The PDK used here is IHP SG13G2 with a modified .lib file: the timing, capacitance and power values were changed, while the .lef, .gds and wire RC files are unchanged. All results below are for the modified .lib, and differ from what the original PDK gives.

File: src/rtl/vend_pkg.sv
// Shared types and coin values for the multi-item vending controller.
package vend_pkg;

    typedef enum logic [1:0] {
        IDLE,
        CREDIT,
        VEND,
        CHANGE
    } vend_state_t;

    localparam int COIN50_U  = 1;
    localparam int COIN100_U = 2;

endpackage

File: src/rtl/vend_ctrl_multi_if.sv
// Front-end/actuator bundle for vend_ctrl_multi; master = coin/keypad side, slave = controller.
// Stock ports (sold_out, restock_valid, restock_item) exist only when VEND_STOCK_EN is defined.
interface vend_ctrl_multi_if #(
    parameter int NUM_ITEMS = 4,
    parameter int CREDIT_W  = 4
);
    localparam int IW = $clog2(NUM_ITEMS);

    logic                fifty_in;
    logic                hundred_in;
    logic                sel_valid;
    logic [IW-1:0]       sel_item;
    logic                cancel;
    logic                dispense_ready;
    logic                drop_out;
    logic [IW-1:0]       drop_item;
    logic                change_out;
    logic                coin_reject;
    logic [CREDIT_W-1:0] credit;
    logic                busy;
`ifdef VEND_STOCK_EN
    logic [NUM_ITEMS-1:0] sold_out;
    logic                 restock_valid;
    logic [IW-1:0]        restock_item;

    modport master (
        output fifty_in, hundred_in, sel_valid, sel_item, cancel, dispense_ready,
               restock_valid, restock_item,
        input  drop_out, drop_item, change_out, coin_reject, credit, busy, sold_out
    );
    modport slave (
        input  fifty_in, hundred_in, sel_valid, sel_item, cancel, dispense_ready,
               restock_valid, restock_item,
        output drop_out, drop_item, change_out, coin_reject, credit, busy, sold_out
    );
`else
    modport master (
        output fifty_in, hundred_in, sel_valid, sel_item, cancel, dispense_ready,
        input  drop_out, drop_item, change_out, coin_reject, credit, busy
    );
    modport slave (
        input  fifty_in, hundred_in, sel_valid, sel_item, cancel, dispense_ready,
        output drop_out, drop_item, change_out, coin_reject, credit, busy
    );
`endif

endinterface

File: src/rtl/vend_stock_table.sv
// Per-item stock counters: decrement on dispense handshake, reload to STOCK_INIT on restock.
// sold_out is decoded from the registered counters, so it changes the cycle after the event.
module vend_stock_table #(
    parameter int NUM_ITEMS  = 4,
    parameter int STOCK_INIT = 15
) (
    input  logic                         clk,
    input  logic                         rstout,
    input  logic                         dec,
    input  logic [$clog2(NUM_ITEMS)-1:0] dec_item,
    input  logic                         reload,
    input  logic [$clog2(NUM_ITEMS)-1:0] reload_item,
    output logic [NUM_ITEMS-1:0]         sold_out
);
    localparam int SW = $clog2(STOCK_INIT + 1);
    localparam logic [SW-1:0] INIT = SW'(STOCK_INIT);

    logic [SW-1:0] stock [NUM_ITEMS];

    always_ff @(posedge clk or posedge rstout) begin
        if (rstout) begin
            for (int i = 0; i < NUM_ITEMS; i++) stock[i] <= INIT;
        end else begin
            for (int i = 0; i < NUM_ITEMS; i++) begin
                if (reload && int'(reload_item) == i)
                    stock[i] <= INIT;
                else if (dec && int'(dec_item) == i && stock[i] != '0)
                    stock[i] <= stock[i] - 1'b1;
            end
        end
    end

    always_comb begin
        sold_out = '0;
        for (int i = 0; i < NUM_ITEMS; i++) sold_out[i] = (stock[i] == '0);
    end

endmodule

File: src/rtl/vend_ctrl_multi.sv
// Multi-item vending controller: coin credit, select/vend handshake, serial change; all outputs registered, 1-cycle latency.
// drop_out holds until dispense_ready; stock tracking and restock ports are added when VEND_STOCK_EN is defined.
module vend_ctrl_multi
    import vend_pkg::*;
#(
    parameter int NUM_ITEMS    = 4,
    parameter int PRICE_U      = 3,
    parameter int MAX_CREDIT_U = 6,
    parameter int CREDIT_W     = 4
`ifdef VEND_STOCK_EN
    ,
    parameter int STOCK_INIT   = 15
`endif
) (
    input  logic          clk,
    input  logic          rstout,
    vend_ctrl_multi_if.slave bus
);
    localparam int IW = $clog2(NUM_ITEMS);
    localparam logic [CREDIT_W-1:0] PRICE_C = CREDIT_W'(PRICE_U);
    localparam logic [CREDIT_W:0]   MAX_C   = (CREDIT_W + 1)'(MAX_CREDIT_U);
    localparam logic [CREDIT_W:0]   C50     = (CREDIT_W + 1)'(COIN50_U);
    localparam logic [CREDIT_W:0]   C100    = (CREDIT_W + 1)'(COIN100_U);

    vend_state_t         state, state_nx;
    logic [CREDIT_W-1:0] credit_q, credit_nx;
    logic                drop_q, drop_nx;
    logic [IW-1:0]       item_q, item_nx;
    logic                change_q, change_nx;
    logic                reject_q, reject_nx;
    logic                busy_q, busy_nx;

    logic                coin_any;
    logic                coin_fits;
    logic [CREDIT_W:0]   coin_sum;
    logic                in_stock;
    logic                sel_ok;
    logic                handshake;

    assign handshake = (state == VEND) && drop_q && bus.dispense_ready;

`ifdef VEND_STOCK_EN
    logic [NUM_ITEMS-1:0] sold_out;

    vend_stock_table #(
        .NUM_ITEMS  (NUM_ITEMS),
        .STOCK_INIT (STOCK_INIT)
    ) u_stock (
        .clk         (clk),
        .rstout      (rstout),
        .dec         (handshake),
        .dec_item    (item_q),
        .reload      ((state == IDLE) && bus.restock_valid),
        .reload_item (bus.restock_item),
        .sold_out    (sold_out)
    );

    assign bus.sold_out = sold_out;
    assign in_stock     = !sold_out[bus.sel_item];
`else
    assign in_stock = 1'b1;
`endif

    always_comb begin
        coin_any  = bus.fifty_in | bus.hundred_in;
        coin_sum  = {1'b0, credit_q} + (bus.hundred_in ? C100 : C50);
        // two coins in one cycle cannot be valued reliably, so both bounce
        coin_fits = !(bus.fifty_in & bus.hundred_in) && (coin_sum <= MAX_C);
        sel_ok    = bus.sel_valid && (credit_q >= PRICE_C) &&
                    (int'(bus.sel_item) < NUM_ITEMS) && in_stock;
    end

    always_comb begin
        state_nx  = state;
        credit_nx = credit_q;
        drop_nx   = drop_q;
        item_nx   = item_q;
        change_nx = 1'b0;
        reject_nx = 1'b0;

        case (state)
            IDLE: begin
                if (coin_any) begin
                    if (coin_fits) begin
                        credit_nx = coin_sum[CREDIT_W-1:0];
                        state_nx  = CREDIT;
                    end else begin
                        reject_nx = 1'b1;
                    end
                end
            end
            CREDIT: begin
                if (bus.cancel) begin
                    reject_nx = coin_any;
                    change_nx = 1'b1;
                    state_nx  = CHANGE;
                end else if (bus.sel_valid) begin
                    reject_nx = coin_any;
                    if (sel_ok) begin
                        item_nx  = bus.sel_item;
                        drop_nx  = 1'b1;
                        state_nx = VEND;
                    end
                end else if (coin_any) begin
                    if (coin_fits) credit_nx = coin_sum[CREDIT_W-1:0];
                    else           reject_nx = 1'b1;
                end
            end
            VEND: begin
                reject_nx = coin_any;
                if (handshake) begin
                    drop_nx   = 1'b0;
                    credit_nx = credit_q - PRICE_C;
                    if (credit_nx != '0) begin
                        change_nx = 1'b1;
                        state_nx  = CHANGE;
                    end else begin
                        state_nx  = IDLE;
                    end
                end
            end
            CHANGE: begin
                reject_nx = coin_any;
                if (credit_q == '0) begin
                    state_nx = IDLE;
                end else begin
                    // change_out mirrors the unit being paid out this cycle
                    credit_nx = credit_q - 1'b1;
                    if (credit_nx == '0) state_nx = IDLE;
                    else                 change_nx = 1'b1;
                end
            end
            default: state_nx = IDLE;
        endcase

        busy_nx = (state_nx == VEND) || (state_nx == CHANGE);
    end

    always_ff @(posedge clk or posedge rstout) begin
        if (rstout) begin
            state    <= IDLE;
            credit_q <= '0;
            drop_q   <= 1'b0;
            item_q   <= '0;
            change_q <= 1'b0;
            reject_q <= 1'b0;
            busy_q   <= 1'b0;
        end else begin
            state    <= state_nx;
            credit_q <= credit_nx;
            drop_q   <= drop_nx;
            item_q   <= item_nx;
            change_q <= change_nx;
            reject_q <= reject_nx;
            busy_q   <= busy_nx;
        end
    end

    assign bus.drop_out    = drop_q;
    assign bus.drop_item   = item_q;
    assign bus.change_out  = change_q;
    assign bus.coin_reject = reject_q;
    assign bus.credit      = credit_q;
    assign bus.busy        = busy_q;

endmodule

File: src/flat_wrapper.sv
// flat-port wrapper written by rule: the top's interface ports become plain ports
module vend_ctrl_multi_flat import vend_pkg::*;
#(
    parameter int NUM_ITEMS    = 4,
    parameter int PRICE_U      = 3,
    parameter int MAX_CREDIT_U = 6,
    parameter int CREDIT_W     = 4

)
  (clk, rstout, bus_fifty_in, bus_hundred_in, bus_sel_valid, bus_sel_item, bus_cancel, bus_dispense_ready, bus_drop_out, bus_drop_item, bus_change_out, bus_coin_reject, bus_credit, bus_busy);
  vend_ctrl_multi_if #(.NUM_ITEMS(NUM_ITEMS), .CREDIT_W(CREDIT_W)) bus_i ();
  input  logic clk;
  input  logic rstout;
  input wire logic [$bits(bus_i.fifty_in)-1:0] bus_fifty_in;
  input wire logic [$bits(bus_i.hundred_in)-1:0] bus_hundred_in;
  input wire logic [$bits(bus_i.sel_valid)-1:0] bus_sel_valid;
  input wire logic [$bits(bus_i.sel_item)-1:0] bus_sel_item;
  input wire logic [$bits(bus_i.cancel)-1:0] bus_cancel;
  input wire logic [$bits(bus_i.dispense_ready)-1:0] bus_dispense_ready;
  output wire logic [$bits(bus_i.drop_out)-1:0] bus_drop_out;
  output wire logic [$bits(bus_i.drop_item)-1:0] bus_drop_item;
  output wire logic [$bits(bus_i.change_out)-1:0] bus_change_out;
  output wire logic [$bits(bus_i.coin_reject)-1:0] bus_coin_reject;
  output wire logic [$bits(bus_i.credit)-1:0] bus_credit;
  output wire logic [$bits(bus_i.busy)-1:0] bus_busy;
  assign bus_i.fifty_in = bus_fifty_in;
  assign bus_i.hundred_in = bus_hundred_in;
  assign bus_i.sel_valid = bus_sel_valid;
  assign bus_i.sel_item = bus_sel_item;
  assign bus_i.cancel = bus_cancel;
  assign bus_i.dispense_ready = bus_dispense_ready;
  assign bus_drop_out = bus_i.drop_out;
  assign bus_drop_item = bus_i.drop_item;
  assign bus_change_out = bus_i.change_out;
  assign bus_coin_reject = bus_i.coin_reject;
  assign bus_credit = bus_i.credit;
  assign bus_busy = bus_i.busy;
  vend_ctrl_multi #(.NUM_ITEMS(NUM_ITEMS), .PRICE_U(PRICE_U), .MAX_CREDIT_U(MAX_CREDIT_U), .CREDIT_W(CREDIT_W)) u_core (.clk(clk), .rstout(rstout), .bus(bus_i));
endmodule
File: config.mk
export PLATFORM = ihp-sg13g2
export DESIGN_NAME = vend_ctrl_multi_flat
export DESIGN_NICKNAME = d
export VERILOG_FILES = /design/src/rtl/vend_pkg.sv /design/src/rtl/vend_ctrl_multi_if.sv /design/src/rtl/vend_stock_table.sv /design/src/rtl/vend_ctrl_multi.sv /design/src/flat_wrapper.sv
export SDC_FILE = /design/constraint.sdc
export NUM_CORES = 1
export LEC_CHECK = 0
export CAP_MARGIN = 20
export CELL_PAD_IN_SITES_DETAIL_PLACEMENT = 2
export CELL_PAD_IN_SITES_GLOBAL_PLACEMENT = 2
export CORE_MARGIN = 20
export CORE_UTILIZATION = 30
export CTS_CLUSTER_DIAMETER = 40
export DETAILED_ROUTE_END_ITERATION = 10
export DONT_BUFFER_PORTS = 1
export LIB_FILES = /design/modified/sg13g2_stdcell_typ_1p20V_25C.lib
export PLACE_DENSITY = 0.71
export SLEW_MARGIN = 20
export SYNTH_ARGS = -nofsm -noshare
export SYNTH_HDL_FRONTEND = slang
export SYNTH_SLANG_ARGS = --single-unit
File: constraint.sdc
create_clock -name clk -period 1 [get_ports clk]
set_input_delay 0.1 -clock clk [delete_from_list [all_inputs] [get_ports clk]]
set_output_delay 0.1 -clock clk [all_outputs]
set_load 0.05 [all_outputs]
File: ihp-sg13g2_excerpts/config.mk
# From ihp-sg13g2/config.mk (excerpt)
# A value set with ?= is a default, which the design's own settings replace.
export DONT_USE_CELLS += \
sg13g2_lgcp_1 \
sg13g2_sighold \
sg13g2_slgcp_1 \
sg13g2_dfrbp_2
export IO_PLACER_V ?= Metal2
export IO_PLACER_H ?= Metal3
export MIN_ROUTING_LAYER    ?= Metal2
export MAX_ROUTING_LAYER    ?= Metal5
File: ihp-sg13g2_excerpts/tech.lef
# From ihp-sg13g2/lef/sg13g2_tech.lef (excerpt)
LAYER Metal1
  TYPE ROUTING ;
  DIRECTION HORIZONTAL ;
  PITCH 0.42 ;
  WIDTH 0.16 ;
END Metal1
LAYER Metal2
  TYPE ROUTING ;
  DIRECTION VERTICAL ;
  PITCH 0.48 ;
  WIDTH 0.20 ;
END Metal2
LAYER Metal3
  TYPE ROUTING ;
  DIRECTION HORIZONTAL ;
  PITCH 0.42 ;
  WIDTH 0.20 ;
END Metal3
LAYER Metal4
  TYPE ROUTING ;
  DIRECTION VERTICAL ;
  PITCH 0.48 ;
  WIDTH 0.20 ;
END Metal4
LAYER Metal5
  TYPE ROUTING ;
  DIRECTION HORIZONTAL ;
  PITCH 0.42 ;
  WIDTH 0.20 ;
END Metal5
# From ihp-sg13g2/lef/sg13g2_stdcell.lef (excerpt)
SITE CoreSite
  CLASS CORE ;
  SIZE 0.48 BY 3.78 ;
END CoreSite
File: ihp-sg13g2_excerpts/setRC.tcl
# From ihp-sg13g2/setRC.tcl (excerpt)
# kohm/um and pF/um, for estimates until the routed wires are extracted.
set_layer_rc -layer Metal2 -resistance 2.53519E-03 -capacitance 1.69121E-04
set_layer_rc -layer Metal3 -resistance 1.54329E-03 -capacitance 1.82832E-04
set_layer_rc -layer Metal4 -resistance 6.31424E-04 -capacitance 1.66454E-04
set_layer_rc -layer Metal5 -resistance 6.84051E-04 -capacitance 8.57431E-05
set_wire_rc -signal -resistance 2.07259E-03 -capacitance 1.73072E-04
set_wire_rc -clock -resistance 2.48603E-03 -capacitance 1.44812E-04
File: ihp-sg13g2_excerpts/modified/cells.lib
/* modified .lib: these are not the original PDK's values */
/* An excerpt, not the whole library; the values are the modified ones that the flow read. Cells:
   for some kinds of gate, the type with the most total area after synthesis of run 1. It also
   covers part of the worst setup path after synthesis of run 1. Delay tables are given for some
   arcs of that path, cut to the rows and columns near its slews and loads. Of an arc's conditions,
   only those that set its delay on the path are kept. Further tables are examples, with their first
   few index points only. Everything else is left out. */
/* /design/modified/sg13g2_stdcell_typ_1p20V_25C.lib (modified) */
library (sg13g2_stdcell_typ_1p20V_25C) {
  delay_model : table_lookup;
  capacitive_load_unit (1,pf);
  leakage_power_unit : "1pW";
  time_unit : "1ns";
  voltage_unit : "1V";
  input_threshold_pct_fall : 50;
  input_threshold_pct_rise : 50;
  nom_voltage : 1.2;
  output_threshold_pct_fall : 50;
  output_threshold_pct_rise : 50;
  slew_lower_threshold_pct_fall : 20;
  slew_lower_threshold_pct_rise : 20;
  slew_upper_threshold_pct_fall : 80;
  slew_upper_threshold_pct_rise : 80;
  power_lut_template (POWER_7x7ds1) {
    variable_1 : input_transition_time;
    variable_2 : total_output_net_capacitance;
  }
  lu_table_template (TIMING_DELAY_7x7ds1) {
    variable_1 : input_net_transition;
    variable_2 : total_output_net_capacitance;
  }
  power_lut_template (passive_POWER_7x1ds1) {
    variable_1 : input_transition_time;
  }
  cell (sg13g2_a21oi_1) {
    area : 9.072;
    cell_leakage_power : 103.029;
    pin (Y) {
      direction : "output";
      function : "!((A1*A2)+B1)";
    }
    pin (A1) {
      direction : "input";
      capacitance : 0.00322489;
    }
    pin (A2) {
      direction : "input";
      capacitance : 0.00326295;
    }
    pin (B1) {
      direction : "input";
      capacitance : 0.00307977;
    }
  }
  cell (sg13g2_a22oi_1) {
    area : 10.8486;
    pin (Y) {
      direction : "output";
      function : "!((A1*A2)+(B1*B2))";
      timing () {
        related_pin : "A2";
        timing_sense : negative_unate;
        timing_type : combinational;
        when : "(A1 * B1)";
        cell_rise (TIMING_DELAY_7x7ds1) {
          index_1 ("0.0186, 0.0966");
          index_2 ("0.001, 0.0234");
          values ( \
            "0.0706001, 0.220995", \
            "0.105153, 0.259844" \
          );
        }
      }
    }
    pin (A1) {
      direction : "input";
      capacitance : 0.00332086;
    }
    pin (A2) {
      direction : "input";
      capacitance : 0.00331239;
    }
    pin (B1) {
      direction : "input";
      capacitance : 0.00325052;
    }
    pin (B2) {
      direction : "input";
      capacitance : 0.00322647;
    }
  }
  cell (sg13g2_and2_1) {
    area : 9.072;
    cell_leakage_power : 79.8138;
    pin (X) {
      direction : "output";
      function : "(A*B)";
      timing () {
        related_pin : "A";
        timing_sense : positive_unate;
        timing_type : combinational;
        cell_rise (TIMING_DELAY_7x7ds1) {
          index_1 ("0.0186, 0.0966, 0.174");
          index_2 ("0.001, 0.0234, 0.039");
          values ( \
            "0.0417674, 0.0851017, 0.112635", \
            "0.0620469, 0.105994, 0.133479", \
            "0.0753549, 0.119823, 0.14745" \
          );
        }
      }
    }
    pin (A) {
      direction : "input";
      capacitance : 0.00289852;
    }
    pin (B) {
      direction : "input";
      capacitance : 0.00289118;
    }
  }
  cell (sg13g2_buf_16) {
    area : 45.36;
    cell_leakage_power : 1773.3;
    pin (X) {
      direction : "output";
      function : "A";
      timing () {
        related_pin : "A";
        timing_sense : positive_unate;
        timing_type : combinational;
        cell_rise (TIMING_DELAY_7x7ds1) {
          index_1 ("0.0186, 0.0966, 0.174");
          index_2 ("0.001, 0.3744, 0.624");
          values ( \
            "0.0447757, 0.103954, 0.139202", \
            "0.074888, 0.135021, 0.170195", \
            "0.0944208, 0.156166, 0.191185" \
          );
        }
      }
    }
    pin (A) {
      direction : "input";
      capacitance : 0.0197779;
    }
  }
  cell (sg13g2_dfrbpq_1) {
    area : 48.9888;
    cell_leakage_power : 592.199;
    pin (Q) {
      direction : "output";
      function : "IQ";
      timing () {
        related_pin : "CLK";
        timing_sense : non_unate;
        timing_type : rising_edge;
        cell_rise (TIMING_DELAY_7x7ds1) {
          index_1 ("0.0186, 0.0966");
          index_2 ("0.039, 0.0648, 0.108");
          values ( \
            "0.241034, 0.306435, 0.415218", \
            "0.275852, 0.340928, 0.449783" \
          );
        }
      }
    }
    pin (CLK) {
      direction : "input";
      capacitance : 0.00252041;
      internal_power () {
        rise_power (passive_POWER_7x1ds1) {
          index_1 ("0.0186, 0.0966");
          values ( \
            "0.0166807, 0.0160974" \
          );
        }
      }
    }
    pin (D) {
      direction : "input";
      capacitance : 0.00129185;
    }
    pin (RESET_B) {
      direction : "input";
      capacitance : 0.00462886;
    }
    ff (IQ,IQN) {
      clear : "RESET_B'";
      clocked_on : "CLK";
      next_state : "D";
    }
  }
  cell (sg13g2_inv_1) {
    area : 5.4432;
    cell_leakage_power : 45.9923;
    pin (Y) {
      direction : "output";
      function : "!(A)";
      timing () {
        related_pin : "A";
        timing_sense : negative_unate;
        timing_type : combinational;
        cell_rise (TIMING_DELAY_7x7ds1) {
          index_1 ("0.0186, 0.0966, 0.174");
          index_2 ("0.001, 0.0234, 0.039");
          values ( \
            "0.0162461, 0.0670686, 0.101228", \
            "0.0314684, 0.100629, 0.13615", \
            "0.0390728, 0.127214, 0.166877" \
          );
        }
      }
    }
    pin (A) {
      direction : "input";
      capacitance : 0.0031542;
    }
  }
  cell (sg13g2_mux2_1) {
    area : 18.144;
    cell_leakage_power : 182.291;
    pin (X) {
      direction : "output";
      function : "(!S*A0)+(S*A1)";
      timing () {
        related_pin : "A1";
        timing_sense : positive_unate;
        timing_type : combinational;
        cell_fall (TIMING_DELAY_7x7ds1) {
          index_1 ("0.0186, 0.0966");
          index_2 ("0.001, 0.0234");
          values ( \
            "0.0620758, 0.109932", \
            "0.082352, 0.13084" \
          );
        }
      }
      internal_power () {
        related_pin : "S";
        rise_power (POWER_7x7ds1) {
          index_1 ("0.0186, 0.0966, 0.174");
          index_2 ("0.001, 0.0234");
          values ( \
            "0.0168828, 0.0175907", \
            "0.0167129, 0.0173849", \
            "0.0166549, 0.0171952" \
          );
        }
      }
    }
    pin (A0) {
      direction : "input";
      capacitance : 0.00386496;
    }
    pin (A1) {
      direction : "input";
      capacitance : 0.00400961;
    }
    pin (S) {
      direction : "input";
      capacitance : 0.00701993;
    }
  }
  cell (sg13g2_nand2_1) {
    area : 7.2576;
    cell_leakage_power : 73.9335;
    pin (Y) {
      direction : "output";
      function : "!(A*B)";
      internal_power () {
        related_pin : "B";
        rise_power (POWER_7x7ds1) {
          index_1 ("0.0186, 0.0966, 0.174");
          index_2 ("0.001, 0.0234, 0.039");
          values ( \
            "0.00345267, 0.00371381, 0.00367013", \
            "0.00318265, 0.00347287, 0.00348206", \
            "0.00338857, 0.00336371, 0.0034294" \
          );
        }
      }
    }
    pin (A) {
      direction : "input";
      capacitance : 0.00363627;
    }
    pin (B) {
      direction : "input";
      capacitance : 0.00375243;
    }
  }
  cell (sg13g2_nand3b_1) {
    area : 12.7008;
    pin (Y) {
      direction : "output";
      function : "!(!A_N*B*C)";
      timing () {
        related_pin : "A_N";
        timing_sense : positive_unate;
        timing_type : combinational;
        cell_rise (TIMING_DELAY_7x7ds1) {
          index_1 ("0.0186, 0.0966, 0.174");
          index_2 ("0.001, 0.0234");
          values ( \
            "0.0516134, 0.11233", \
            "0.0830462, 0.144358", \
            "0.103008, 0.164735" \
          );
        }
      }
    }
    pin (A_N) {
      direction : "input";
      capacitance : 0.00280043;
    }
    pin (B) {
      direction : "input";
      capacitance : 0.00374609;
    }
    pin (C) {
      direction : "input";
      capacitance : 0.0037672;
    }
  }
  cell (sg13g2_nor2b_1) {
    area : 9.072;
    cell_leakage_power : 91.1806;
    pin (Y) {
      direction : "output";
      function : "!(A+!B_N)";
      timing () {
        related_pin : "A";
        timing_sense : negative_unate;
        timing_type : combinational;
        cell_rise (TIMING_DELAY_7x7ds1) {
          index_1 ("0.0186, 0.0966");
          index_2 ("0.001, 0.0234");
          values ( \
            "0.0275512, 0.131109", \
            "0.0454382, 0.158621" \
          );
        }
      }
    }
    pin (A) {
      direction : "input";
      capacitance : 0.00309889;
    }
    pin (B_N) {
      direction : "input";
      capacitance : 0.00240189;
    }
  }
  cell (sg13g2_o21ai_1) {
    area : 9.072;
    cell_leakage_power : 97.5128;
    pin (Y) {
      direction : "output";
      function : "!((A1+A2)*B1)";
      timing () {
        related_pin : "A1";
        timing_sense : negative_unate;
        timing_type : combinational;
        cell_rise (TIMING_DELAY_7x7ds1) {
          index_1 ("0.0186, 0.0966");
          index_2 ("0.001, 0.0234");
          values ( \
            "0.0614942, 0.205737", \
            "0.0877204, 0.235549" \
          );
        }
      }
    }
    pin (A1) {
      direction : "input";
      capacitance : 0.00451788;
    }
    pin (A2) {
      direction : "input";
      capacitance : 0.0044764;
    }
    pin (B1) {
      direction : "input";
      capacitance : 0.0043009;
    }
  }
  cell (sg13g2_or2_1) {
    area : 9.072;
    cell_leakage_power : 79.2775;
    pin (X) {
      direction : "output";
      function : "(A+B)";
      timing () {
        related_pin : "A";
        timing_sense : positive_unate;
        timing_type : combinational;
        cell_rise (TIMING_DELAY_7x7ds1) {
          index_1 ("0.0186, 0.0966");
          index_2 ("0.001, 0.0234");
          values ( \
            "0.0411477, 0.0893089", \
            "0.0682772, 0.11682" \
          );
        }
      }
    }
    pin (A) {
      direction : "input";
      capacitance : 0.00281437;
    }
    pin (B) {
      direction : "input";
      capacitance : 0.00261872;
    }
  }
  cell (sg13g2_xnor2_1) {
    area : 14.5152;
    cell_leakage_power : 132.442;
    pin (Y) {
      direction : "output";
      function : "!(A^B)";
      timing () {
        related_pin : "B";
        timing_sense : positive_unate;
        timing_type : combinational;
        when : "A";
        cell_rise (TIMING_DELAY_7x7ds1) {
          index_1 ("0.0186, 0.0966, 0.174");
          index_2 ("0.001, 0.0234");
          values ( \
            "0.043566, 0.0863334", \
            "0.0642118, 0.107944", \
            "0.0778746, 0.122179" \
          );
        }
      }
    }
    pin (A) {
      direction : "input";
      capacitance : 0.0062964;
    }
    pin (B) {
      direction : "input";
      capacitance : 0.00569891;
    }
  }
}
# results with the modified .lib
# Word level (Yosys, flattened, before mapping)
# Index checks and enable logic that the tools add are counted.
# word_totals
ff_bits,12
in_bits,9
elab_cells,75
# op_classes
n_addsub,3
order_cmp,2
n_eq_ne,11
n_mux,34
bitwise,3
n_reduce_logical,15
# ops
op,n
4-bit 2-to-1 mux,6
2-bit 2-to-1 mux,10
4-bit one-hot mux with 4 select lines,1
1-bit 2-to-1 mux,13
2-bit == test (second input constant),4
4-bit zero test,2
2-bit != test (second input constant),4
2-bit one-hot mux with 4 select lines,1
4-bit AND reduction,2
1-bit one-hot mux with 3 select lines,2
4-bit by 5-bit adder with 5-bit output,1
5-bit by 3-bit <= comparator with 1-bit output (second input constant),1
5-bit AND reduction,1
4-bit by 2-bit >= comparator with 1-bit output (second input constant),1
1-bit logical AND,4
2-bit by 1-bit != test with 1-bit output (second input constant),2
4-bit nonzero test,1
4-bit by 1-bit subtractor with 4-bit output (second input constant),1
4-bit by 2-bit subtractor with 4-bit output (second input constant),1
2-bit by 1-bit == test with 1-bit output (second input constant),1
2-bit zero test,1
1-bit one-hot mux with 2 select lines,1
2-bit nonzero test,1
2-bit OR reduction,1
5 further kinds,5

# Depth between registers and ports, before layout
# Gate-level depths: netlist of run 1.
# logic_depth
depth_word,9
depth_mapped,6
ltp_nobuf,5

# Worst setup path after synthesis of run 1
# OpenSTA, ideal clock, no wires.
# synth_path
path_kind,register to register
from,"register u_core.credit_q[2], in the netlist u_core.bus.credit[2]"
to,"register u_core.credit_q[3], in the netlist u_core.bus.credit[3]"
setup_ps,113
arrival_time_ps,889
t_required_ps,887
slack_ps,-2
stages_incl_launch_ff,6
n_path_buf,0
cell_sequence,dfrbpq_1 > a21oi_2 > mux2_1 > a22oi_1 > nand3b_1 > xnor2_1
# synth_via
elab_chain_len,8
word_cells_on_any_way,15
cone_classes,add/sub (3); order compare (1); eq/ne (1); mux (7); reduce/logical (3)
# synth_rtl
element,line,rtl
"start, declared",vend_ctrl_multi.sv:26,"logic [CREDIT_W-1:0] credit_q, credit_nx;"
"start signal, assigned",vend_ctrl_multi.sv:150,credit_q <= credit_nx;
4-bit by 5-bit adder with 5-bit output,vend_ctrl_multi.sv:66,"coin_sum = {1'b0, credit_q} + (bus.hundred_in ? C100 : C50);"
5-bit by 3-bit <= comparator with 1-bit output,vend_ctrl_multi.sv:68,coin_fits = !(bus.fifty_in & bus.hundred_in) && (coin_sum <= MAX_C);
1-bit logical AND,vend_ctrl_multi.sv:68,
4-bit 2-to-1 mux,"vend_ctrl_multi.sv:84, vend_ctrl_multi.sv:105",
4-bit 2-to-1 mux,vend_ctrl_multi.sv:104,end else if (coin_any) begin
4-bit 2-to-1 mux,vend_ctrl_multi.sv:97,end else if (bus.sel_valid) begin
4-bit 2-to-1 mux,vend_ctrl_multi.sv:93,if (bus.cancel) begin
4-bit one-hot mux with 4 select lines,vend_ctrl_multi.sv:81,case (state)
# Parallel ways exist; a longest one is shown, timed or not. The select of a mux whose other input is x is not followed.
# A chain may end at the register's enable or synchronous reset.

# Worst setup path after layout of run 1
# layout_path
from,register u_core.state[0]
to,"register u_core.credit_q[2], in the netlist u_core.bus.credit[2]"
# layout_via
elab_chain_len,5
word_cells_on_any_way,12
cone_classes,eq/ne (7); mux (1); reduce/logical (4)
# layout_rtl
element,line,rtl
"start, declared",vend_ctrl_multi.sv:25,"vend_state_t state, state_nx;"
"start signal, assigned",vend_ctrl_multi.sv:149,state <= state_nx;
2-bit == test,"vend_ctrl_multi.sv:40, vend_ctrl_multi.sv:81",
1-bit logical AND (2 in series),vend_ctrl_multi.sv:40,assign handshake = (state == VEND) && drop_q && bus.dispense_ready;
2-bit by 1-bit != test with 1-bit output (no line),--,
4-bit AND reduction (no line),--,
# Parallel ways exist; a longest one is shown, timed or not.

# Use of the excerpt's cells after synthesis of run 1
# synth_cell_usage
cell_type,n,total_area_um2
dfrbpq_1,11,538.9
nand2_1,8,58.1
mux2_1,3,54.4
o21ai_1,6,54.4
a21oi_1,5,45.4
and2_1,5,45.4
buf_16,1,45.4
nor2b_1,5,45.4
a22oi_1,4,43.4
xnor2_1,2,29.0
inv_1,5,27.2
nand3b_1,2,25.4
or2_1,2,18.1
types not in the excerpt (11),22,230.4
total,81,1260.9

# Cell delays on the worst setup path before layout of run 1
# OpenSTA, ideal clock, no wires.
# synth_launch
path_kind,register to register
launch_clk_at_ns,0.0000
# synth_arcs
cell_type,arc,edge_in_out,input_transition_ns,fanout,load_pF,cell_delay_ns,out_arrival_ns
dfrbpq_1,CLK to Q,rise to rise,0.0000,7,0.0780,0.3315,0.3315
a21oi_2,A2 to Y,rise to fall,0.2930,2,0.0072,0.1436,0.4751
mux2_1,A1 to X,fall to fall,0.0947,2,0.0061,0.0929,0.5680
a22oi_1,A2 to Y,fall to rise,0.0291,4,0.0124,0.1522,0.7201
nand3b_1,A_N to Y,rise to rise,0.1670,1,0.0057,0.1142,0.8344
xnor2_1,B to Y,rise to rise,0.0591,1,0.0013,0.0548,0.8892
# synth_capture
arrival_time_ns,0.8892
t_required_ns,0.8875
slack_ns,-0.0017

# results with the modified .lib
==> metrics.md, run 1 <==
| Metric | Value |
|---|---|
| Mapped cell area | between 1000 and 1500 um^2 |
| Input/output buffers | 0 |
| Max-fanout violation count | 0 |
| R2r setup slk | 0.08 ns |
| Number of fill cells | 279 |
| First-pass GRT wire length | between 4000 and 5000 um |
| Critical R2R Launch | u_core.state[0] |
| Routed WL per cell | 27.5 um |
| Final WL | ~2700 um |
| Yosys cell types | 24 |
| Cells after synthesis | 81 |
| CP endpoint kind | register |
| Worst R2R Path Depth | 6 |
| CTS Buf Count | 3 |
| Hold Path Depth | 1 |
| CTS H-tree lvls | 1 |
| Worst EP arrival | about 0.94 ns |
| Max Slew Vio Count | 0 |
| CTS Root Cell | buf_2 |
| Initial Util | 0.324 |
| Final TNS setup | 0 ns |
| Final period utilization | 0.920 |
| Syn nets | 90 |
| DRC | 0 |
| Reg area | around 540 um^2 |
| Tapcell Cnt | 0 |
| Core ar. | 3890 um^2 |
| Yosys reg bits | 11 |
| Final net count | around 110 |
| Total power draw | about 3.3 mW |
| Worst EP required | approximately 1 ns |
| Sequential area share after synthesis | 0.427 |
| P_leak | around 170 nW |
| Metal4 WL | about 3 um |
| DR pass1 iterations | 2 |
| Reg clk slew, reported paths | around 0.050 ns |
| Synth area leaders | dfrbpq_1 (43%), nand2_1 (4.6%), mux2_1 (4.3%) |
| Crit-path max FO | 6 |
| Latest clock arrival within the worst-skew pair | around 0.13 ns |
| RSZ-0062 raised after global routing | false |
| Sink Count | 11 |
| Multi-input logic area | between 600 and 700 um^2 |
| Max Freq | about 1100 MHz |
| Maximum Capacitance Violations | 0 |
| Largest net degree at the start of global routing | 9 |
| Post-synth top area cell | dfrbpq_1 |
| Die Span X | roughly 100 um |
| Metal3 WL post-DR | around 1200 um |
| Setup WS post-layout | ~0.08 ns |
| Final setup viols | 0 |
| Metal2 Wirelength | between 1000 and 1500 um |
| Vias in the first global route | ~640 |
| Top_reg_cell synth | dfrbpq_1 |
| Pre-CTS WS | ~0.068 ns |
| # diodes | 0 |
| Worst vdd ir | slightly above 9 mV |
| Mean Syn Cell Area | 15.6 um^2 |
| Die height | 105 um |
| Aggregate global routing overflow | 0 |
| Startpoint Class | register |
| Post-synth top cells | dfrbpq_1 (11), nand2_1 (8), nor2_1 (6), o21ai_1 (6) |
| I/O pins | 19 |
| Slew @ Worst Pin | ~0.22 ns |
| Total global-route track usage | 0.0377 |
| PD cells | about 2300 nW/um^2 |
| Antenna Nets Post-Route | 0 |
| Placer Congestion | 0.505 |
| Synth warn | 1 |
| Cell Rows | 16 |
| Reg2Reg Capture Point | u_core.bus.credit[2] |
| Final hold vios | 0 |
| Hold Crit Start | bus_sel_item[0] |
| DR iter-0 viols | 30 |
| DP Wirelength | roughly 2300 um |
| Crit path kind | reg -> reg |
| Antenna violations before repair | 0 |
| Via count | 592 |
| Area grow syn2layout | 9.78% |
| Clock Path Buffers | 2 |
| Hold EP | u_core.bus.drop_item[0] |
| Status | complete, no violations |
| Post-CTS Hold Fix Bufs | 0 |
| Clk_skew | 0.00156 ns |
| Fin crit period | 0.920 ns |
| Via/cell ratio | 5.98 |
| Die ar. | approximately 11000 um^2 |
| Post-synth top area share | 0.427 |
| Hold Crit Class | in -> reg |
| Count leader, synth | dfrbpq_1 |
| Share of post-route cells with drive strength above 1 | 0.121 |
| Slew headroom | 0.912 |
| CTS tree | built |
## stage by stage
step           std cells  hold slack (ns)  area [um^2]   util
2_1_floorplan         81            0.192         1260      -
3_3_place_gp          94            0.195         1330  0.343
3_5_place_dp          94            0.196         1330  0.343
4_1_cts               98           0.0511         1370  0.352
5_1_grt               99           0.0430         1380  0.356
6_report              99           0.0568         1380  0.356
## state kept, by name, summed over array words and instances (netlist names)
register,count
u_core.bus.credit,4
u_core.bus.change_out,1
u_core.bus.busy,1
u_core.bus.drop_item,2
u_core.bus.drop_out,1
u_core.state,1
u_core.bus.coin_reject,1
## layout make-up
cell class,count,area share
clock buffer,4,0.0249
inverter,5,0.0197
multi-input combinational,63,0.463
sequential,11,0.392
timing repair buffer,16,0.101
## cell families (layout without fill, tap and decap cells)
| logic type | Yosys count | in the layout | synth area share |
|---|---|---|---|
| flops | 11 | 11 | 0.427 |
| mux | 3 | 3 | 0.0432 |
| simple gates | 39 | 39 | 0.282 |
| compound gates | 17 | 17 | 0.137 |
| xor+xnor | 4 | 4 | 0.0460 |
| buf+inv | 7 | 25 | 0.0648 |
## cell usage in the layout (no fill, tap or decap), types with 3 or more instances in the layout
cell type	netlist	routed
inv_1	5	5
o21ai_1	6	6
and2_1	5	5
mux2_1	3	3
dfrbpq_1	11	9
nor2b_1	5	5
a22oi_1	4	4
nand2_1	8	8
nor2_1	6	6
buf_2	1	3
nand3_1	4	4
buf_1	0	15
a21oi_1	5	5
## power breakdown
group	internal, mW	total (mW)	switching (mW)
sequential	1.39	1.67	0.281
clock	0.0953	0.184	0.0883
combinational	0.692	1.40	0.711
## routing by layer
layer   share of wire  GRT usage  vias to the layer above
Metal1              -          -                      317
Metal2           0.55     0.0990                      273
Metal3           0.45     0.0574                        2
Metal4         0.0011          0                        0
Metal5              0          0                        -
## worst max-delay path by stage
stage | start | to | slack [ns] | depth (start not counted)
floorplan | u_core.bus.credit[0] | u_core.bus.credit[3] | 0.01 | 5
global placement | u_core.bus.busy | u_core.bus.credit[2] | 0.08 | 6
detailed placement | u_core.bus.busy | u_core.bus.credit[2] | 0.07 | 6
CTS | u_core.bus.busy | u_core.bus.credit[2] | 0.04 | 6
global route | u_core.state[0] | u_core.bus.credit[2] | 0.009 | 6
finish | u_core.state[0] | u_core.bus.credit[2] | 0.08 | 6
## worst max-delay path, stage by stage, from the launching register on
cell and delay [ns]:
dfrbpq_1 0.23, buf_1 0.14, nand3_1 0.10, a22oi_1 0.14
buf_1 0.10, nor2_1 0.04, xor2_1 0.06
## timing repair
item / 4_1_cts / 5_1_grt
setup buffers: 0 / 1
setup endpoints to repair: 0 / 4
hold endpoints to repair: 0 / 0
resized for setup: 0 / 1
No activity file was read; power rests on OpenSTA's default activity.
==> inputs of run 2 (changes only) <==
Settings changed: BUFFER_PORTS_ARGS from default to -buffer_cell sg13g2_buf_2, CTS_BUF_LIST from default to sg13g2_buf_4 sg13g2_buf_8, DONT_BUFFER_PORTS 1 to default, PLACE_DENSITY 0.71 to 0.79.
# results with the modified .lib
==> run 2 against run 1 <==
  * Sequential share of layout area decreased by 3.1 points
  * Combinational power up 11%
  * Final cell count grew 12%
  * Global-route usage up 0.12 points
  * Clock power rose by 43%
  * Critical path depth unchanged
  * Critical endpoint unchanged
  * Highest routed layer unchanged
==> metrics.md, run 2 (synthesis gave the netlist of run 1 again) <==
| Metric | Value |
|---|---|
| First-pass GRT wire length | 4580 um |
| Max Slew Vio Count | 0 |
| P_leak | ~170 nW |
| CTS tree | built |
| DR pass1 iterations | 4 |
| Largest net degree at the start of global routing | 9 |
| CP delay by family, top | flip-flops |
| Maximum Capacitance Violations | 0 |
| Hold Crit Start | bus_sel_item[1] |
| DR iter-0 viols | 40 |
| Share of post-route cells with drive strength above 1 | 0.261 |
| Commonest non-fill, non-tap cells in the layout | buf_2 (18), buf_1 (10), dfrbpq_1 (9) |
| Crit-path slowest cell | dfrbpq_1 |
| # diodes | 0 |
| Slew @ Worst Pin | approximately 0.17 ns |
| WP buf/inv | 1 |
| Number of fill cells | about 290 |
| Initial Util | 0.324 |
| Worst EP arrival | between 0.9 and 1 ns |
| Via/cell ratio | ~5.9 |
| Final net count | approximately 120 |
| Crit. Startpoint | u_core.state[0] |
| Metal4 WL | 35 um |
| I/O pins | 19 |
| Largest register FFs | 4 |
| Sink Count | 11 |
| Antenna violations before repair | 0 |
| Reg clk slew, reported paths | around 0.04 ns |
| Final Instance Count excl. Fillers | 111 |
| Final WL | about 2900 um |
| RSZ-0062 raised after global routing | false |
| Aggregate global routing overflow | 0 |
| Slew headroom | 0.934 |
| Metal2 Wirelength | about 1400 um |
| Core ar. | just under 4000 um^2 |
| Area grow syn2layout | 19.1% |
| Crit-path max FO | 7 |
| Final period utilization | 0.896 |
| Placed cells | 105 |
| CP peak stage delay | about 0.24 ns |
| Clock Path Buffers | 2 |
| Final hold vios | 0 |
| Via count | 654 |
| Setup WS post-layout | around 0.10 ns |
| Critical R2R Launch | u_core.state[0] |
| Tapcell Cnt | 0 |
| Hold Crit Class | in -> reg |
| Routed WL per cell | roughly 26 um |
| Die height | ~100 um |
| Metal3 WL post-DR | between 1000 and 1500 um |
| Crit path kind | reg -> reg |
| Cells along the critical path | buf_1 -> nor2_1 -> a221oi_1 -> nand3b_1 -> nor2_1 -> xor2_1 |
| Max Freq | about 1100 MHz |
| Final setup viols | 0 |
| CTS Buf Count | 3 |
| DP Wirelength | roughly 2300 um |
| Cell Rows | 16 |
| Startpoint Class | register |
| Total global-route track usage | 0.0388 |
| Most used cell, CP | nor2_1 |
| Most common cell after layout, fill and taps aside | buf_2 |
| Worst vdd ir | around 11 mV |
| Pre-CTS WS | approximately 0.045 ns |
| DRC | 0 |
| Antenna Nets Post-Route | 0 |
| Placer Congestion | approximately 0.5 |
| Vias in the first global route | 730 |
| CP endpoint kind | register |
| Input/output buffers | 18 |
| PD cells | 2260 nW/um^2 |
| Latest clock arrival within the worst-skew pair | approximately 0.14 ns |
| Final TNS setup | 0 ns |
| CTS H-tree lvls | 1 |
| CTS Root Cell | buf_4 |
| Die Span X | about 100 um |
| Fin crit period | around 0.9 ns |
| Max-fanout violation count | 0 |
| Clk_skew | 0.00164 ns |
| Worst EP required | slightly above 1 ns |
| Die ar. | 11000 um^2 |
| Status | complete, no violations |
## run 2: cell types whose count changed in the layout (fill, tap and decap cells not counted), sizes merged
cell / change
inv: +1
buf: +11
## run 2: report_power, final
group	internal [mW]	switching, mW
Combinational	0.735	0.823
Clock	0.154	0.109
Sequential	1.39	0.186
## run 2: layout make-up
class | instances | area, um^2 | area share
multi-input cells | 63 | 648 | 0.431
flip-flops and latches | 11 | 543 | 0.361
repair buffers | 28 | 236 | 0.157
clock buffers | 3 | 43.5 | 0.0290
inverters | 5 | 27.2 | 0.0181
clock inverters | 1 | 5.44 | 0.00362
## run 2: through the flow
step           area, um^2   util  power, mW  hold WS (ns)
2_1_floorplan        1260      -       2.79         0.192
3_3_place_gp         1430  0.368       3.10         0.246
3_5_place_dp         1430  0.368       3.13         0.245
4_1_cts              1480  0.380       3.40        0.0988
5_1_grt              1500  0.386       3.56        0.0975
6_report             1500  0.386       3.40         0.104
## run 2: final timing paths
kind,end,slack (ns),cells after the start
min reg2reg,u_core.bus.drop_item[0],0.26,1
max reg2reg,u_core.bus.credit[2],0.10,6
max,u_core.bus.credit[2],0.10,6
min in group asynchronous,u_core.bus.credit[2],0.23,2
min,u_core.bus.drop_item[1],0.10,2
max in group asynchronous,u_core.bus.drop_item[1],0.59,3
## run 2: metal layers
layer / share of wire / global-route usage
Metal4: 0.012 / 0
Metal5: 0 / 0
Metal3: 0.49 / 0.0630
Metal2: 0.50 / 0.0967
## run 2: repair_timing
item                                    CTS  global route
hold buffers                              0             0
gates resized for setup                   0             2
endpoints found under the setup margin    0             3
setup buffers                             0             2
==> inputs of run 3 (changes only) <==
Settings changed: GPL_TIMING_DRIVEN from default to 0.
# results with the modified .lib
==> run 3 against run 2 <==
  * First-iteration DRC count increased by 20%
  * Combinational power increased by 13%
  * Design area increased by 4.7%
  * Clock skew increased by 0.0022 ns
  * Sequential share of layout area decreased by 1.5 points
  * Worst setup slack got worse by 0.045 ns
  * Critical endpoint is now u_core.bus.credit[0]
  * Register-to-register slack got worse by 0.04 ns
  * Final cell count increased by 1.8%
  * Global-route usage about the same
  * Clock power decreased by 5%
  * Flip-flop and latch count unchanged
  * Fmax decreased by 4.8%
  * Critical path type unchanged
==> metrics.md, run 3 (synthesis gave the netlist of run 1 again) <==
| Metric | Value |
|---|---|
| Hold Crit Start | bus_sel_item[0] |
| First-pass GRT wire length | 4570 um |
| Final net count | between 100 and 150 |
| Latest clock arrival within the worst-skew pair | ~0.14 ns |
| DR top layer | Metal4 |
| P_leak | between 150 and 200 nW |
| Cells along the critical path | buf_16 -> buf_4 -> nor2b_2 -> a22oi_1 -> buf_2 -> buf_1 -> o21ai_1 -> nor2_1 -> xnor2_1 |
| Post-CTS Hold Fix Bufs | 0 |
| Largest net degree at the start of global routing | 9 |
| Placer Congestion | 0.500 |
| CTS Root Cell | buf_4 |
| Max-fanout violation count | 0 |
| Clk_skew | between 0.003 and 0.004 ns |
| Max Freq | 1060 MHz |
| # diodes | 0 |
| Tapcell Cnt | 0 |
| Share of post-route cells with drive strength above 1 | 0.327 |
| CTS tree | built |
| Total global-route track usage | 0.0389 |
| DR pass1 iterations | 4 |
| Area grow syn2layout | 24.7% |
| Core ar. | between 3000 and 4000 um^2 |
| CTS H-tree lvls | 1 |
| DRC | 0 |
| Final instance area | approximately 1600 um^2 |
| Worst vdd ir | around 15 mV |
| Critical R2R Launch | u_core.state[0] |
| Crit. Startpoint | u_core.state[0] |
| Final period utilization | 0.941 |
| Aggregate global routing overflow | 0 |
| Metal2 Wirelength | between 1500 and 2000 um |
| DP Wirelength | roughly 2300 um |
| Cell Rows | 16 |
| Final hold vios | 0 |
| Placed cells | just over 100 |
| Maximum Capacitance Violations | 0 |
| Commonest non-fill, non-tap cells in the layout | buf_2 (23), nand2_1 (8), dfrbpq_1 (8) |
| Vias in the first global route | 698 |
| Antenna violations before repair | 0 |
| Fin crit period | approximately 0.94 ns |
| Crit-path max FO | 8 |
| Via count | about 650 |
| Die ar. | 11000 um^2 |
| Sink Count | 11 |
| Hold Crit Class | in -> reg |
| Crit-path slowest cell | dfrbpq_2 |
| Post-DP Area | about 1500 um^2 |
| CTS Buf Count | 3 |
| Status | complete, no violations |
| Metal4 WL | a little over 60 um |
| Crit path kind | reg -> reg |
| Clock Path Buffers | 2 |
| Final WL | just under 3000 um |
| Worst EP arrival | 0.97 ns |
| Max Slew Vio Count | 0 |
| Slew headroom | 0.930 |
| Metal3 WL post-DR | about 1300 um |
| Final Instance Count excl. Fillers | between 100 and 150 |
| Via/cell ratio | 5.72 |
| Initial Util | 0.324 |
| Startpoint Class | register |
| Number of fill cells | around 280 |
| DR iter-0 viols | 48 |
| Input/output buffers | 18 |
| Worst EP required | 1.03 ns |
| Die Span X | ~100 um |
| Die height | between 100 and 150 um |
| I/O pins | 19 |
| Reg clk slew, reported paths | approximately 0.040 ns |
| CP peak stage delay | approximately 0.19 ns |
| Routed WL per cell | 25.9 um |
| CP endpoint kind | register |
| PD cells | about 2300 nW/um^2 |
| Slew @ Worst Pin | 0.176 ns |
| Final setup viols | 0 |
| Most common cell after layout, fill and taps aside | buf_2 |
| Largest register FFs | 4 |
| Antenna Nets Post-Route | 0 |
==> run 3: changes by cell type in the layout (fill, tap and decap cells not counted), sizes merged <==
cell / previous run / this run
buf: 31 / 33
==> run 3: layout make-up <==
class / count / area [um^2] / share of cell area
multi-input cells: 63 / 648 / 0.412
flip-flops and latches: 11 / 544 / 0.346
repair buffers: 28 / 250 / 0.159
plain buffers: 2 / 54.4 / 0.0346
clock buffers: 3 / 43.5 / 0.0277
inverters: 5 / 27.2 / 0.0173
clock inverters: 1 / 5.44 / 0.00346
==> run 3: where the power goes <==
part,internal [mW],switching [mW]
sequential,1.39,0.171
clock,0.154,0.0965
combinational,0.902,0.871
==> run 3: per-stage QoR <==
stage | utilization | power [mW] | hold WS [ns] | setup TNS (ns) | setup slack (ns)
floorplan | - | 2.79 | 0.192 | 0 | 0.0135
global placement | 0.367 | 3.15 | 0.247 | 0 | 0.0263
detailed placement | 0.374 | 3.22 | 0.230 | -0.433 | -0.139
CTS | 0.396 | 3.56 | 0.104 | 0 | 0.00285
global route | 0.404 | 3.78 | 0.0999 | -0.0159 | -0.00851
finish | 0.404 | 3.59 | 0.108 | 0 | 0.0587
==> run 3: final timing paths <==
path / to / slack [ns] / cells past startpoint
setup / recovery: u_core.bus.credit[0] / 0.06 / 9
hold / removal: u_core.bus.drop_item[0] / 0.11 / 2
setup reg to reg: u_core.bus.credit[0] / 0.06 / 9
hold reg to reg: u_core.bus.credit[1] / 0.23 / 1
max in group asynchronous: u_core.bus.credit[3] / 0.60 / 3
min in group asynchronous: u_core.bus.drop_out / 0.17 / 2
==> run 3: layer usage <==
metal	global-route usage	vias up
Metal1	-	348
Metal3	0.0600	12
Metal4	0	0
Metal2	0.101	286
Metal5	0	-
==> run 3: timing repair <==
action,in CTS,in global routing
pin swaps,2,1
setup buffers,4,2
resized for setup,2,5
setup endpoints to repair,5,7
==> run 3: critical path, delay by kind of cell, from the launching register on <==
kind	cells	cell delay, ns
and+or+nand+nor	2	0.11
AOI/OAI and AO/OA	2	0.16
buffers and inverters	4	0.32
xor gates and xnor gates	1	0.06
DFF	1	0.19
